--- config.mk ---
export PLATFORM = ihp-sg13g2
export DESIGN_NAME = max_unpool_2x
export DESIGN_NICKNAME = d
export VERILOG_FILES = /design/src/rtl/bnn_pkg.sv /design/src/rtl/unpool_row_buf.sv /design/src/rtl/max_unpool_2x.sv
export SDC_FILE = /design/constraint.sdc
export NUM_CORES = 1
export LEC_CHECK = 0
export BUFFER_PORTS_ARGS = -buffer_cell sg13g2_buf_4
export CORE_AREA = 25 25 88 91
export CTS_BUF_LIST = sg13g2_buf_4
export DETAILED_ROUTE_END_ITERATION = 8
export DIE_AREA = 0 0 113 116
export GPL_ROUTABILITY_DRIVEN = 1
export PLACE_DENSITY = 0.71
export REMOVE_ABC_BUFFERS = 1
export SETUP_SLACK_MARGIN = 0.4
export SLEW_MARGIN = 0
export SYNTH_ARGS = -nofsm -noshare
export SYNTH_HDL_FRONTEND = slang
export SYNTH_SLANG_ARGS = --single-unit
--- constraint.sdc ---
create_clock -name iCLK -period 2.7 [get_ports iCLK]
set_input_delay 0.27 -clock iCLK [delete_from_list [all_inputs] [get_ports iCLK]]
set_output_delay 0.27 -clock iCLK [all_outputs]
set_load 0.005 [all_outputs]
--- src/rtl/bnn_pkg.sv ---
// Shared BNN pipeline definitions: unpool FSM states,
// upsample factor and a counter-width helper.
package bnn_pkg;

  typedef enum logic [1:0] {
    ST_IDLE  = 2'd0,
    ST_ROW_A = 2'd1,
    ST_ROW_B = 2'd2
  } unpool_state_e;

  localparam int UNPOOL_FACTOR = 2;

  // Never returns less than 1 so single-entry counters still get a bit.
  function automatic int clog2(input int n);
    int w;
    w = 1;
    while ((1 << w) < n) w++;
    return w;
  endfunction

endpackage

--- src/rtl/unpool_row_buf.sv ---
// One pooled row of pixels: sync write, async read.
// Storage is deliberately left without reset.
module unpool_row_buf #(
  parameter int WL    = 1,
  parameter int DEPTH = 6,
  parameter int AW    = 3
) (
  input  logic          clk,
  input  logic          we,
  input  logic [AW-1:0] waddr,
  input  logic [WL-1:0] wdata,
  input  logic [AW-1:0] raddr,
  output logic [WL-1:0] rdata
);

  logic [WL-1:0] mem_q [DEPTH];

  always_ff @(posedge clk) begin
    if (we) mem_q[waddr] <= wdata;
  end

  assign rdata = mem_q[raddr];

endmodule

--- src/rtl/max_unpool_2x.sv ---
// 2x2 unpooling upsampler: W_IN x H_IN in, 2W_IN x 2H_IN out.
// UNPOOL_ZERO_FILL_EN selects sparse (top-left only) unpooling.
module max_unpool_2x
  import bnn_pkg::*;
#(
  parameter int WL   = 1,
  parameter int W_IN = 6,
  parameter int H_IN = 6
) (
  input  logic          iCLK,
  input  logic          iRST,
  input  logic          iSTART,
  input  logic [WL-1:0] iDATA,
  input  logic          iVALID,
  output logic          oREADY,
  output logic [WL-1:0] oDATA,
  output logic          oVALID,
  input  logic          iREADY,
  output logic          oEOL,
  output logic          oDONE
);

  localparam int CW = clog2(W_IN);
  localparam int RW = clog2(H_IN);
  localparam int DW = clog2(UNPOOL_FACTOR);

  localparam logic [CW-1:0] COL_LAST =
    CW'(W_IN - 1);
  localparam logic [RW-1:0] ROW_LAST =
    RW'(H_IN - 1);
  localparam logic [DW-1:0] DUP_LAST =
    DW'(UNPOOL_FACTOR - 1);

  unpool_state_e state_q, state_d;
  logic [CW-1:0] col_q, col_d;
  logic [RW-1:0] row_q, row_d;
  logic [DW-1:0] dup_q, dup_d;
  logic [WL-1:0] hold_q, hold_d;
  logic          hold_v_q, hold_v_d;
  logic          done_q, done_d;

  logic          out_valid;
  logic          in_ready;
  logic [WL-1:0] out_data;
  logic          out_fire;
  logic          in_fire;
  logic          col_last;
  logic          row_last;
  logic          dup_last;

  assign col_last = (col_q == COL_LAST);
  assign row_last = (row_q == ROW_LAST);
  assign dup_last = (dup_q == DUP_LAST);
  assign out_fire = out_valid & iREADY;
  assign in_fire  = iVALID & in_ready;

`ifdef UNPOOL_ZERO_FILL_EN
  always_comb begin
    out_data = '0;
    if (state_q == ST_ROW_A && dup_q == '0)
      out_data = hold_q;
  end
`else
  logic          buf_we;
  logic [CW-1:0] buf_waddr;
  logic [WL-1:0] buf_rdata;

  // A refill lands one slot ahead of the column being drained.
  assign buf_we    = in_fire;
  assign buf_waddr = hold_v_q ? col_q + CW'(1)
                              : col_q;

  unpool_row_buf #(
    .WL    (WL),
    .DEPTH (W_IN),
    .AW    (CW)
  ) u_row_buf (
    .clk   (iCLK),
    .we    (buf_we),
    .waddr (buf_waddr),
    .wdata (iDATA),
    .raddr (col_q),
    .rdata (buf_rdata)
  );

  assign out_data = (state_q == ST_ROW_B)
                  ? buf_rdata : hold_q;
`endif

  always_ff @(posedge iCLK or negedge iRST) begin
    if (!iRST) begin
      state_q  <= ST_IDLE;
      col_q    <= '0;
      row_q    <= '0;
      dup_q    <= '0;
      hold_q   <= '0;
      hold_v_q <= 1'b0;
      done_q   <= 1'b0;
    end else begin
      state_q  <= state_d;
      col_q    <= col_d;
      row_q    <= row_d;
      dup_q    <= dup_d;
      hold_q   <= hold_d;
      hold_v_q <= hold_v_d;
      done_q   <= done_d;
    end
  end

  always_comb begin
    state_d  = state_q;
    col_d    = col_q;
    row_d    = row_q;
    dup_d    = dup_q;
    hold_d   = hold_q;
    hold_v_d = hold_v_q;
    done_d   = 1'b0;
    if (iSTART) begin
      state_d  = ST_ROW_A;
      col_d    = '0;
      row_d    = '0;
      dup_d    = '0;
      hold_d   = '0;
      hold_v_d = 1'b0;
    end else begin
      unique case (state_q)
        ST_ROW_A: begin
          if (out_fire) begin
            dup_d = dup_q + DW'(1);
            if (dup_last) begin
              dup_d    = '0;
              hold_v_d = 1'b0;
              if (col_last) begin
                col_d   = '0;
                state_d = ST_ROW_B;
              end else begin
                col_d = col_q + CW'(1);
              end
            end
          end
          if (in_fire) begin
            hold_d   = iDATA;
            hold_v_d = 1'b1;
          end
        end
        ST_ROW_B: begin
          if (out_fire) begin
            dup_d = dup_q + DW'(1);
            if (dup_last) begin
              dup_d = '0;
              if (col_last) begin
                col_d = '0;
                if (row_last) begin
                  row_d   = '0;
                  state_d = ST_IDLE;
                  done_d  = 1'b1;
                end else begin
                  row_d   = row_q + RW'(1);
                  state_d = ST_ROW_A;
                end
              end else begin
                col_d = col_q + CW'(1);
              end
            end
          end
        end
        default: ;
      endcase
    end
  end

  // No refill on the row's last pixel: the next
  // pooled row must wait until the replay is done.
  always_comb begin
    out_valid = 1'b0;
    in_ready  = 1'b0;
    unique case (state_q)
      ST_ROW_A: begin
        out_valid = hold_v_q;
        in_ready  = !iSTART &&
                    (!hold_v_q ||
                     (dup_last && iREADY &&
                      !col_last));
      end
      ST_ROW_B: out_valid = 1'b1;
      default: ;
    endcase
  end

  assign oVALID = out_valid;
  assign oREADY = in_ready;
  assign oDATA  = out_valid ? out_data : '0;
  assign oEOL   = out_valid & col_last & dup_last;
  assign oDONE  = done_q;

endmodule

* Yosys cells after proc, flatten, opt, wreduce, memory -nomap -nowiden *
Memories as Yosys holds them, arrays and structs flattened.
Cells that the tools add are included.
Widths: inputs -> output; s select.

word-level totals
  register bits after elaboration = 12
  input port bits = 6
  output and inout bits = 5
  memories = 1
  bits in read-only memories = 0
  latch bits = 0
  bits in writable memories = 6
  word-level logic and storage cells = 94

cells by class
  reduce and logical (&&, ||, !) cells = 24
  div/mod/pow operators = 0
  bitwise operators = 4
  multipliers = 0
  multiplexer cells = 45
  equal/unequal tests = 10
  shift-type cells = 0
  $add $sub $neg = 3
  magnitude comparators = 0

memory list
  name             depth  width  read ports  clocked after Yosys merged registers in  wr ports  RTL line              source
  u_row_buf.mem_q  6      1      1           0                                        1         unpool_row_buf.sv:16  logic [WL-1:0] mem_q [DEPTH];

operators with widths
  cell                 count
  $mux 3               12
  $mux 1               24
  $ne 3x3->1 const B   6
  $mux 2               7
  $reduce_bool 2->1    7
  $reduce_bool 3->1    3
  $reduce_and 7->1     1
  $add 3x1->3 const B  2
  $eq 3x3->1 const B   2
  $reduce_and 3->1     2
  $and 1x1->1          4
  $pmux 2 s2           1
  $reduce_and 2->1     2
  $reduce_and 4->1     1
  $logic_and 1x1->1    3
  $logic_not 1->1      3
  $eq 2x1->1 const B   1
  $eq 2x2->1 const B   1
  $pmux 1 s2           1
  $reduce_or 2->1      1
  $add 1x1->1 const B  1
  $logic_or 1x1->1     1

* Longest topological paths before layout *
Gate-level depths: netlist of run 1.

  depth after elaboration = 10
  depth in mapped cells = 5
  mapped depth without buffers = 4

* Modules after synthesis *
A second synthesis of run 1 with hierarchy kept.

second synthesis, totals
  cells, all modules = 107
  area total of the unflattened synthesis = 1879.7 sq um

modules (own cells, without submodules)
  module          cells each  area each (sq um)  times used  seq. area each (sq um)
  max_unpool_2x   81          1293.7             1           587.9
  unpool_row_buf  26          586.1              1           293.9

* Least setup slack after synthesis of run 1 *
No wires, ideal clock.

  path kind = in2reg
  start point = in iVALID
  end point = mem u_row_buf.mem_q[3]
  cell stages on the path = 4
  path slack = 1.703 ns
  arrival time = 0.875 ns
  required time = 2.578 ns
  library setup time = 0.122 ns
  buffers on the path = 0
  path through = nor2b_1 -> nand2_2 -> nor4_1 -> mux2_1

on the way
  longest elaborated chain between the ends = 3

ends and longest elaborated chain
  element                       RTL line              source
  start, declared               max_unpool_2x.sv:14   input logic iVALID,
  $and 1x1->1                   max_unpool_2x.sv:55   assign in_fire = iVALID & in_ready;
  $mux 1                        unpool_row_buf.sv:19  if (we) mem_q[waddr] <= wdata;
  $mux 1 (not written as such)  unpool_row_buf.sv:19
  end, declared                 unpool_row_buf.sv:16

Every way passes these cells.

* Final worst setup path of run 1 *
  start point = reg col_q[0]
  end point = out oDATA

on the way
  longest elaborated chain between the ends = 3

ends and longest elaborated chain
  element                 RTL line              source
  start, declared         max_unpool_2x.sv:35   logic [CW-1:0] col_q, col_d;
  start signal, assigned  max_unpool_2x.sv:101  col_q <= col_d;
  $mem_v2 6x1             n/a
  $mux 1                  max_unpool_2x.sv:87   ? buf_rdata : hold_q;
  $mux 1                  max_unpool_2x.sv:192  assign oDATA = out_valid ? out_data : '0;
  end, declared           max_unpool_2x.sv:16   output logic [WL-1:0] oDATA,

Every way passes these cells.

==> impl_metrics.yaml, run 1 <==
outcome:
  run_status: "complete, no violations"
route:
  drt-initial-drc-count: 49
  drt_pass1_iterations: 4
  ant_nets: 0
  viasPerCell: 5.99
  drcViolationCount: 0
  num_vias: 839
  detail_routed_net_length_per_standard_cell_um: 23.1
  postRouteWirelength_mm: 3.24
power:
  power.leakage_nw: 117
  total_power_mw: 0.561
  power.ir.vdd_worst_mv: 1.23
  cellPowerDensity_mw_per_mm2: 253
floorplanning:
  core.rowCount: 17
  fp.dieArea_mm2: 0.0131
  floorplan.io_pins: 11
  well_tap_count: 0
  dieWidth_um: 113
  core_mm2: 0.00401
  die_height_um: 116
  start_util: 0.494
finish:
  fin_cells: 140
  antenna_diode_instance_count: 0
  final_cell_area_mm2: 0.00222
  layout.nets: 146
  area_growth_syn_to_layout_pct: 12.1
  post_route_cells_drive_above_1_share: 0.171
timing:
  period_share: 0.540
  report.final.slew_viol_count: 0
  timing.fmax_mhz: 686
  fanout_violations: 0
  timing.clock.skew_ns: 0.00723
  min_period_ns: 1.46
  hold_ws_ns: 0.229
  fin_setup_tns_ns: 0
  max-slew-margin-rel: 0.889
  tightest_slew_ns: 0.278
  setup_violations: 0
  hold_viol_final: 0
  rsz0062_at_grt: "false"
placed_design:
  portBuffers: 10
  hpwlAfterDp_mm: 2.54
  place_area_mm2: 0.00214
  gp_congestion: 0.461
  placed_cells_incl_taps: 133
clocking:
  post_cts_clock_slew_at_the_launch_and_capture_registers_of_the_worst_setup_and_hold_paths_ns: 0.04
  cts-resized-gates: 0
  clock_sink_count: 18
  cts_setup_buffers: 0
  post_cts_hold_buffer_count: 0
  cts_tree: "done"
  cts.htree.levels: 2
  worstSkewPairLatency_ns: 0.18
  clockRootBuffer: "sg13g2_buf_4"
  cts_inserted_buffers: 5
  clock_path_buffers: 2
global_routing:
  groute.usage.overall: 0.0388
  grt_antenna_before_repair: 0
  largest_net_degree_at_the_start_of_global_routing: 9
  global_route_wire_length_before_repair_mm: 5.57
  grt_overflow: 0
  grt_pass1_vias: 923
worst_setup_path:
  element_type_at_the_critical_path_end: "output port"
  critPathArrivalTime_ns: 1.19
  worstPathCellList: "buf_1, mux4_1, and2_1, a21oi_1, o21ai_1, buf_4"
  critical_path_required_ns: 2.43
  worstPathMaxFanout: 8
  crit_family: "buffers and inverters"
  criticalPathCategory: "flip-flop to output port"
  critical-path-slowest-cell: "sg13g2_mux4_1"
  worst_setup_path_start_kind: "flip-flop"
  critical-path-max-stage-delay_ns: 0.28
  cp.buffers_inverters: 2
synth:
  synthCells: 117
  synth_cell_types: 30
  seq_area_frac_synth: 0.445
  syn_avg_cell_area_um2: 16.9
  synth.ff_latch_count: 18
  synth_warnings: 1
  netlist_area_mm2: 0.00198
hold_path:
  min_path_type: "input pin to flip-flop"
job:
  timing.max_cap.violations: 0
routing by layer:
layer   wire length [um]  global-route usage  share of wire  vias up
Metal1                 -                   -              -      456
Metal2              1770               0.101           0.55      370
Metal5                 0                   0              0        -
Metal4                99                   0          0.031        0
Metal3              1370              0.0582           0.42       13
power by group:
| group | internal (mW) | total [mW] | switching, mW |
|---|---|---|---|
| registers | 0.374 | 0.380 | 0.00600 |
| logic | 0.0259 | 0.0495 | 0.0237 |
| clock network | 0.0702 | 0.132 | 0.0617 |
| total | 0.470 | 0.561 | 0.0914 |
cells by family after synthesis:
| group | synth area share |
|---|---|
| DFF | 0.445 |
| muxes | 0.140 |
| AOI/OAI and AO/OA | 0.0531 |
| xor gates and xnor gates | 0.0220 |
| and+or+nand+nor | 0.282 |
| buffers and inverters | 0.0540 |
| other | 0.00366 |
cells in the mapped netlist, drive strengths merged:
cell type   n  share of area
and2        5          0.023
nand4       3          0.016
nor2       11          0.040
tiehi       1         0.0037
xnor2       3          0.022
o21ai       3          0.014
buf         5          0.035
a21oi       8          0.039
nand3b      3          0.019
mux2       13           0.12
and3        2          0.013
nor2b       5          0.025
nand2       8          0.031
inv         7          0.019
dfrbpq     18           0.45
nand3       3          0.014
nor3        6          0.031
mux4        1          0.019
nand2b      4          0.021
nor4        6          0.038
or2         2          0.010
registers in the layout (all words and copies together) (netlist names):
signal           cells
col_q                3
dup_last             1
hold_q               1
hold_v_q             1
oDONE                1
row_q                3
state_q              2
u_row_buf.mem_q      6
final cells by class:
type / instances / area, um^2
Tie cell: 6 / 43.5
Clock inverter: 2 / 10.9
Timing Repair Buffer: 16 / 189
Clock buffer: 5 / 72.6
Inverter: 7 / 38.1
Fill cell: 248 / 1790
Sequential cell: 18 / 882
Multi-Input combinational cell: 86 / 985
worst reg2reg max path: stages (launching register included):
cell and delay (ns):
sg13g2_dfrbpq_1 0.20, sg13g2_buf_1 0.20, sg13g2_nand4_1 0.24, sg13g2_mux2_1 0.18, sg13g2_nor3_2 0.08, sg13g2_mux2_1 0.18
through the flow:
step                worst slack [ns]   util
CTS                             1.23  0.554
finish                          1.24  0.554
detailed placement              1.45  0.533
global placement                1.50  0.533
floorplan                       1.69      -
global route                    1.15  0.554
cell usage in the layout, fill, tap and decap left out:
cell type	instances
sg13g2_mux2_2	2
sg13g2_a21oi_2	1
sg13g2_o21ai_1	3
sg13g2_mux4_1	1
sg13g2_mux2_1	11
sg13g2_nand2b_1	3
sg13g2_buf_1	6
sg13g2_nand2_2	1
sg13g2_or2_1	1
sg13g2_nand2b_2	1
sg13g2_buf_4	15
sg13g2_nor2_1	11
sg13g2_nor4_1	5
sg13g2_tiehi	6
sg13g2_a21oi_1	7
sg13g2_nor3_1	5
sg13g2_and2_1	5
sg13g2_nand3_1	3
sg13g2_xnor2_1	3
sg13g2_nand2_1	7
sg13g2_nand4_1	3
sg13g2_nor4_2	1
sg13g2_nor2b_2	1
sg13g2_inv_1	9
sg13g2_and3_1	2
sg13g2_nand3b_1	3
sg13g2_dfrbpq_1	18
sg13g2_nor3_2	1
sg13g2_or2_2	1
sg13g2_nor2b_1	4
path summary, 6_finish.rpt:
check,depth (start not counted),slack [ns],to,start
setup / recovery,6,1.24,oDATA,col_q[0]
hold / removal,2,0.23,dup_last,iSTART
setup reg to reg,5,1.51,u_row_buf.mem_q[2],col_q[0]
hold reg to reg,1,0.32,u_row_buf.mem_q[4],u_row_buf.mem_q[4]
max in group asynchronous,2,2.13,row_q[1],iRST
min in group asynchronous,1,0.28,dup_last,iRST
No activity file was read; power rests on OpenSTA's default activity.
==> inputs of run 2 (changes only) <==
Settings changed: ABC_AREA set to 1, PLACE_DENSITY 0.71 to 0.72.
Clock period 2.7 ns to 1.2 ns, I/O delays scaled along.
==> run 2 against run 1 <==
Net effect:
- utilization up 7.6 points
- setup slack worse by 1.1 ns
- clock skew down 0.0011 ns
- first-iteration DRC count up 51%
- critical path depth up 5
- largest cell class unchanged
- highest routed layer unchanged
==> impl_metrics.yaml, run 2 <==
outcome:
  run_status: "complete, no violations"
hold_path:
  min_path_type: "input pin to flip-flop"
route:
  ant_nets: 0
  detail_routed_net_length_per_standard_cell_um: 19.8
  drt_pass1_iterations: 4
  drt-initial-drc-count: 74
  postRouteWirelength_mm: 3.77
  viasPerCell: 5.45
  drcViolationCount: 0
  num_vias: 1035
clocking:
  post_cts_clock_slew_at_the_launch_and_capture_registers_of_the_worst_setup_and_hold_paths_ns: 0.04
  clockRootBuffer: "sg13g2_buf_4"
  worstSkewPairLatency_ns: 0.19
  clock_path_buffers: 2
  cts_inserted_buffers: 5
  clock_sink_count: 18
  cts_tree: "done"
  post_cts_hold_buffer_count: 0
  cts.htree.levels: 2
floorplanning:
  well_tap_count: 0
  die_height_um: 116
  core.rowCount: 17
  dieWidth_um: 113
  start_util: 0.473
  core_mm2: 0.00401
  floorplan.io_pins: 11
  fp.dieArea_mm2: 0.0131
synth:
  netlist.top_cell.by_area: "sg13g2_dfrbpq_1"
  yosys_most_used_dff: "sg13g2_dfrbpq_1"
  synthTopCellsByArea: "sg13g2_dfrbpq_1 47%, sg13g2_nand2_1 11%, sg13g2_nand3_1 9.6%"
  synth_warnings: 1
  netlist_area_mm2: 0.00190
  yosys.cell_count.top_type: "sg13g2_nand2_1"
  synth.ff_latch_count: 18
  synth.top_cells.by_count: "30 x sg13g2_nand2_1, 20 x sg13g2_nand3_1, 18 x sg13g2_dfrbpq_1"
  seq_area_frac_synth: 0.465
  synth_cell_types: 21
  synth_top_area_share: 0.465
  syn_avg_cell_area_um2: 14.1
  synthCells: 134
global_routing:
  groute.usage.overall: 0.0404
  largest_net_degree_at_the_start_of_global_routing: 9
  grt_overflow: 0
  grt_pass1_vias: 1026
  global_route_wire_length_before_repair_mm: 5.85
  grt_antenna_before_repair: 0
finish:
  largest_register_ff_count: 6
  layout.nets: 196
  reg.largest.list: "u_row_buf.mem_q: 6 flops, col_q: 3 flops, row_q: 3 flops"
  finish.utilization: 0.629
  antenna_diode_instance_count: 0
  fill_cells: 209
  area_growth_syn_to_layout_pct: 33.1
  most-common-layout-cells: "27 x sg13g2_buf_1, 24 x sg13g2_nand2_1, 20 x sg13g2_nand3_1"
  post_route_cells_drive_above_1_share: 0.295
  layout_commonest_cell: "sg13g2_buf_1"
  max_flop_register: "u_row_buf.mem_q"
  final_cell_area_mm2: 0.00252
power:
  power.ir.vdd_worst_mv: 2.96
  cellPowerDensity_mw_per_mm2: 603
  power.leakage_nw: 110
timing:
  fanout_violations: 0
  hold_ws_ns: 0.123
  tightest_slew_ns: 0.235
  timing.fmax_mhz: 913
  setup_violations: 0
  period_share: 0.912
  report.final.slew_viol_count: 0
  rsz0062_at_grt: "true"
  max-slew-margin-rel: 0.906
  final_critical_path_setup_slack_ns: 0.105
  hold_viol_final: 0
  fin_setup_tns_ns: 0
  min_period_ns: 1.09
  timing.clock.skew_ns: 0.00616
worst_setup_path:
  critical_path_required_ns: 1.27
  critPathArrivalTime_ns: 1.16
  timing.reg2reg.setup_slack_ns: 0.11
  worst_setup_path_start_kind: "flip-flop"
  critical_register_to_register_path_startpoint: "col_q[1]"
  reg2reg_depth: 11
  element_type_at_the_critical_path_end: "flip-flop"
  worstReg2RegEnd: "hold_q"
  criticalPathCategory: "flip-flop to flip-flop"
  worstPathMaxFanout: 5
  startpoint: "col_q[1]"
  critPathCapture: "hold_q"
job:
  timing.max_cap.violations: 0
placed_design:
  hpwlAfterDp_mm: 2.39
  portBuffers: 10
  placement.setup.worst_slack_ns: 0.0591
  place_area_mm2: 0.00204
  gp_congestion: 0.506
## run 2: cell count changes in the layout (fill, tap and decap cells not counted), moves of 4 or more
cell,change
sg13g2_nor3_1,-4
sg13g2_buf_2,+4
sg13g2_o21ai_1,+5
sg13g2_dfrbpq_2,+5
sg13g2_buf_8,+4
sg13g2_inv_2,+5
sg13g2_mux2_1,-11
sg13g2_dfrbpq_1,-5
sg13g2_buf_1,+21
sg13g2_nor4_1,-5
sg13g2_nor2_1,-5
sg13g2_nand2_2,+8
sg13g2_nand3_1,+17
sg13g2_nand2_1,+17
## run 2: timing repair
item / 4_1_cts / 5_1_grt
cloned: 0 / 0
setup endpoints to repair: 22 / 22
pin swaps: 6 / 13
setup buffers: 23 / 8
gates resized for setup: 25 / 12
## run 2: worst max-delay path, cell delays in order (launching register included)
cell and delay [ns]:
sg13g2_dfrbpq_2 0.22, sg13g2_inv_4 0.03, sg13g2_nand3_1 0.04, sg13g2_buf_4 0.10, sg13g2_nand2_2 0.05, sg13g2_nand2_2 0.04, sg13g2_nand3_1 0.10, sg13g2_buf_4 0.11
sg13g2_buf_1 0.08, sg13g2_buf_8 0.08, sg13g2_o21ai_1 0.08, sg13g2_nor2_1 0.05
## run 2: worst min path at each step
stage / startpoint / end / depth (start not counted)
after global placement: u_row_buf.mem_q[0] / u_row_buf.mem_q[0] / 2
final: iREADY / oDONE / 3
after global routing: iREADY / oDONE / 3
after CTS: iREADY / oDONE / 3
after detailed placement: u_row_buf.mem_q[0] / u_row_buf.mem_q[0] / 2
after floorplan: iREADY / oDONE / 2
## run 2: cell type report
class                           instances  area (um^2)  area share
Clock buffer                            5         72.6      0.0288
Inverter                               15          102      0.0403
Timing Repair Buffer                   46          486       0.193
Sequential cell                        18          891       0.353
Multi-Input combinational cell         98          918       0.364
Tie cell                                6         43.5      0.0173
Clock inverter                          2         10.9     0.00431
## run 2: cells by family (layout without fill, tap and decap cells)
logic type             after synthesis  in the layout  share of synthesized area
AND/OR/NAND/NOR                     76             76                      0.334
AO/OA/AOI/OAI                       19             19                     0.0938
other                                1              6                    0.00383
XOR/XNOR                             3              3                     0.0230
flip-flops                          18             18                      0.465
buffers and inverters               17             68                     0.0804
## run 2: stage by stage
| step | instances | total power, mW |
|---|---|---|
| floorplan | 137 | 1.10 |
| global placement | 152 | 1.16 |
| detailed placement | 152 | 1.17 |
| CTS | 182 | 1.51 |
| global route | 190 | 1.60 |
| finish | 190 | 1.52 |
## run 2: layer usage
metal | global-route usage | routed length [um] | vias up | share of wire
Metal1 | - | - | 555 | -
Metal5 | 0 | 0 | - | 0
Metal3 | 0.0596 | 1520 | 28 | 0.40
Metal4 | 0.00527 | 213 | 0 | 0.056
Metal2 | 0.101 | 2040 | 452 | 0.54
## run 2: report_power, final
part | switching (mW) | internal [mW] | total, mW
sequential | 0.0357 | 0.934 | 0.970
clock | 0.139 | 0.158 | 0.297
combinational | 0.125 | 0.130 | 0.255
total | 0.299 | 1.22 | 1.52
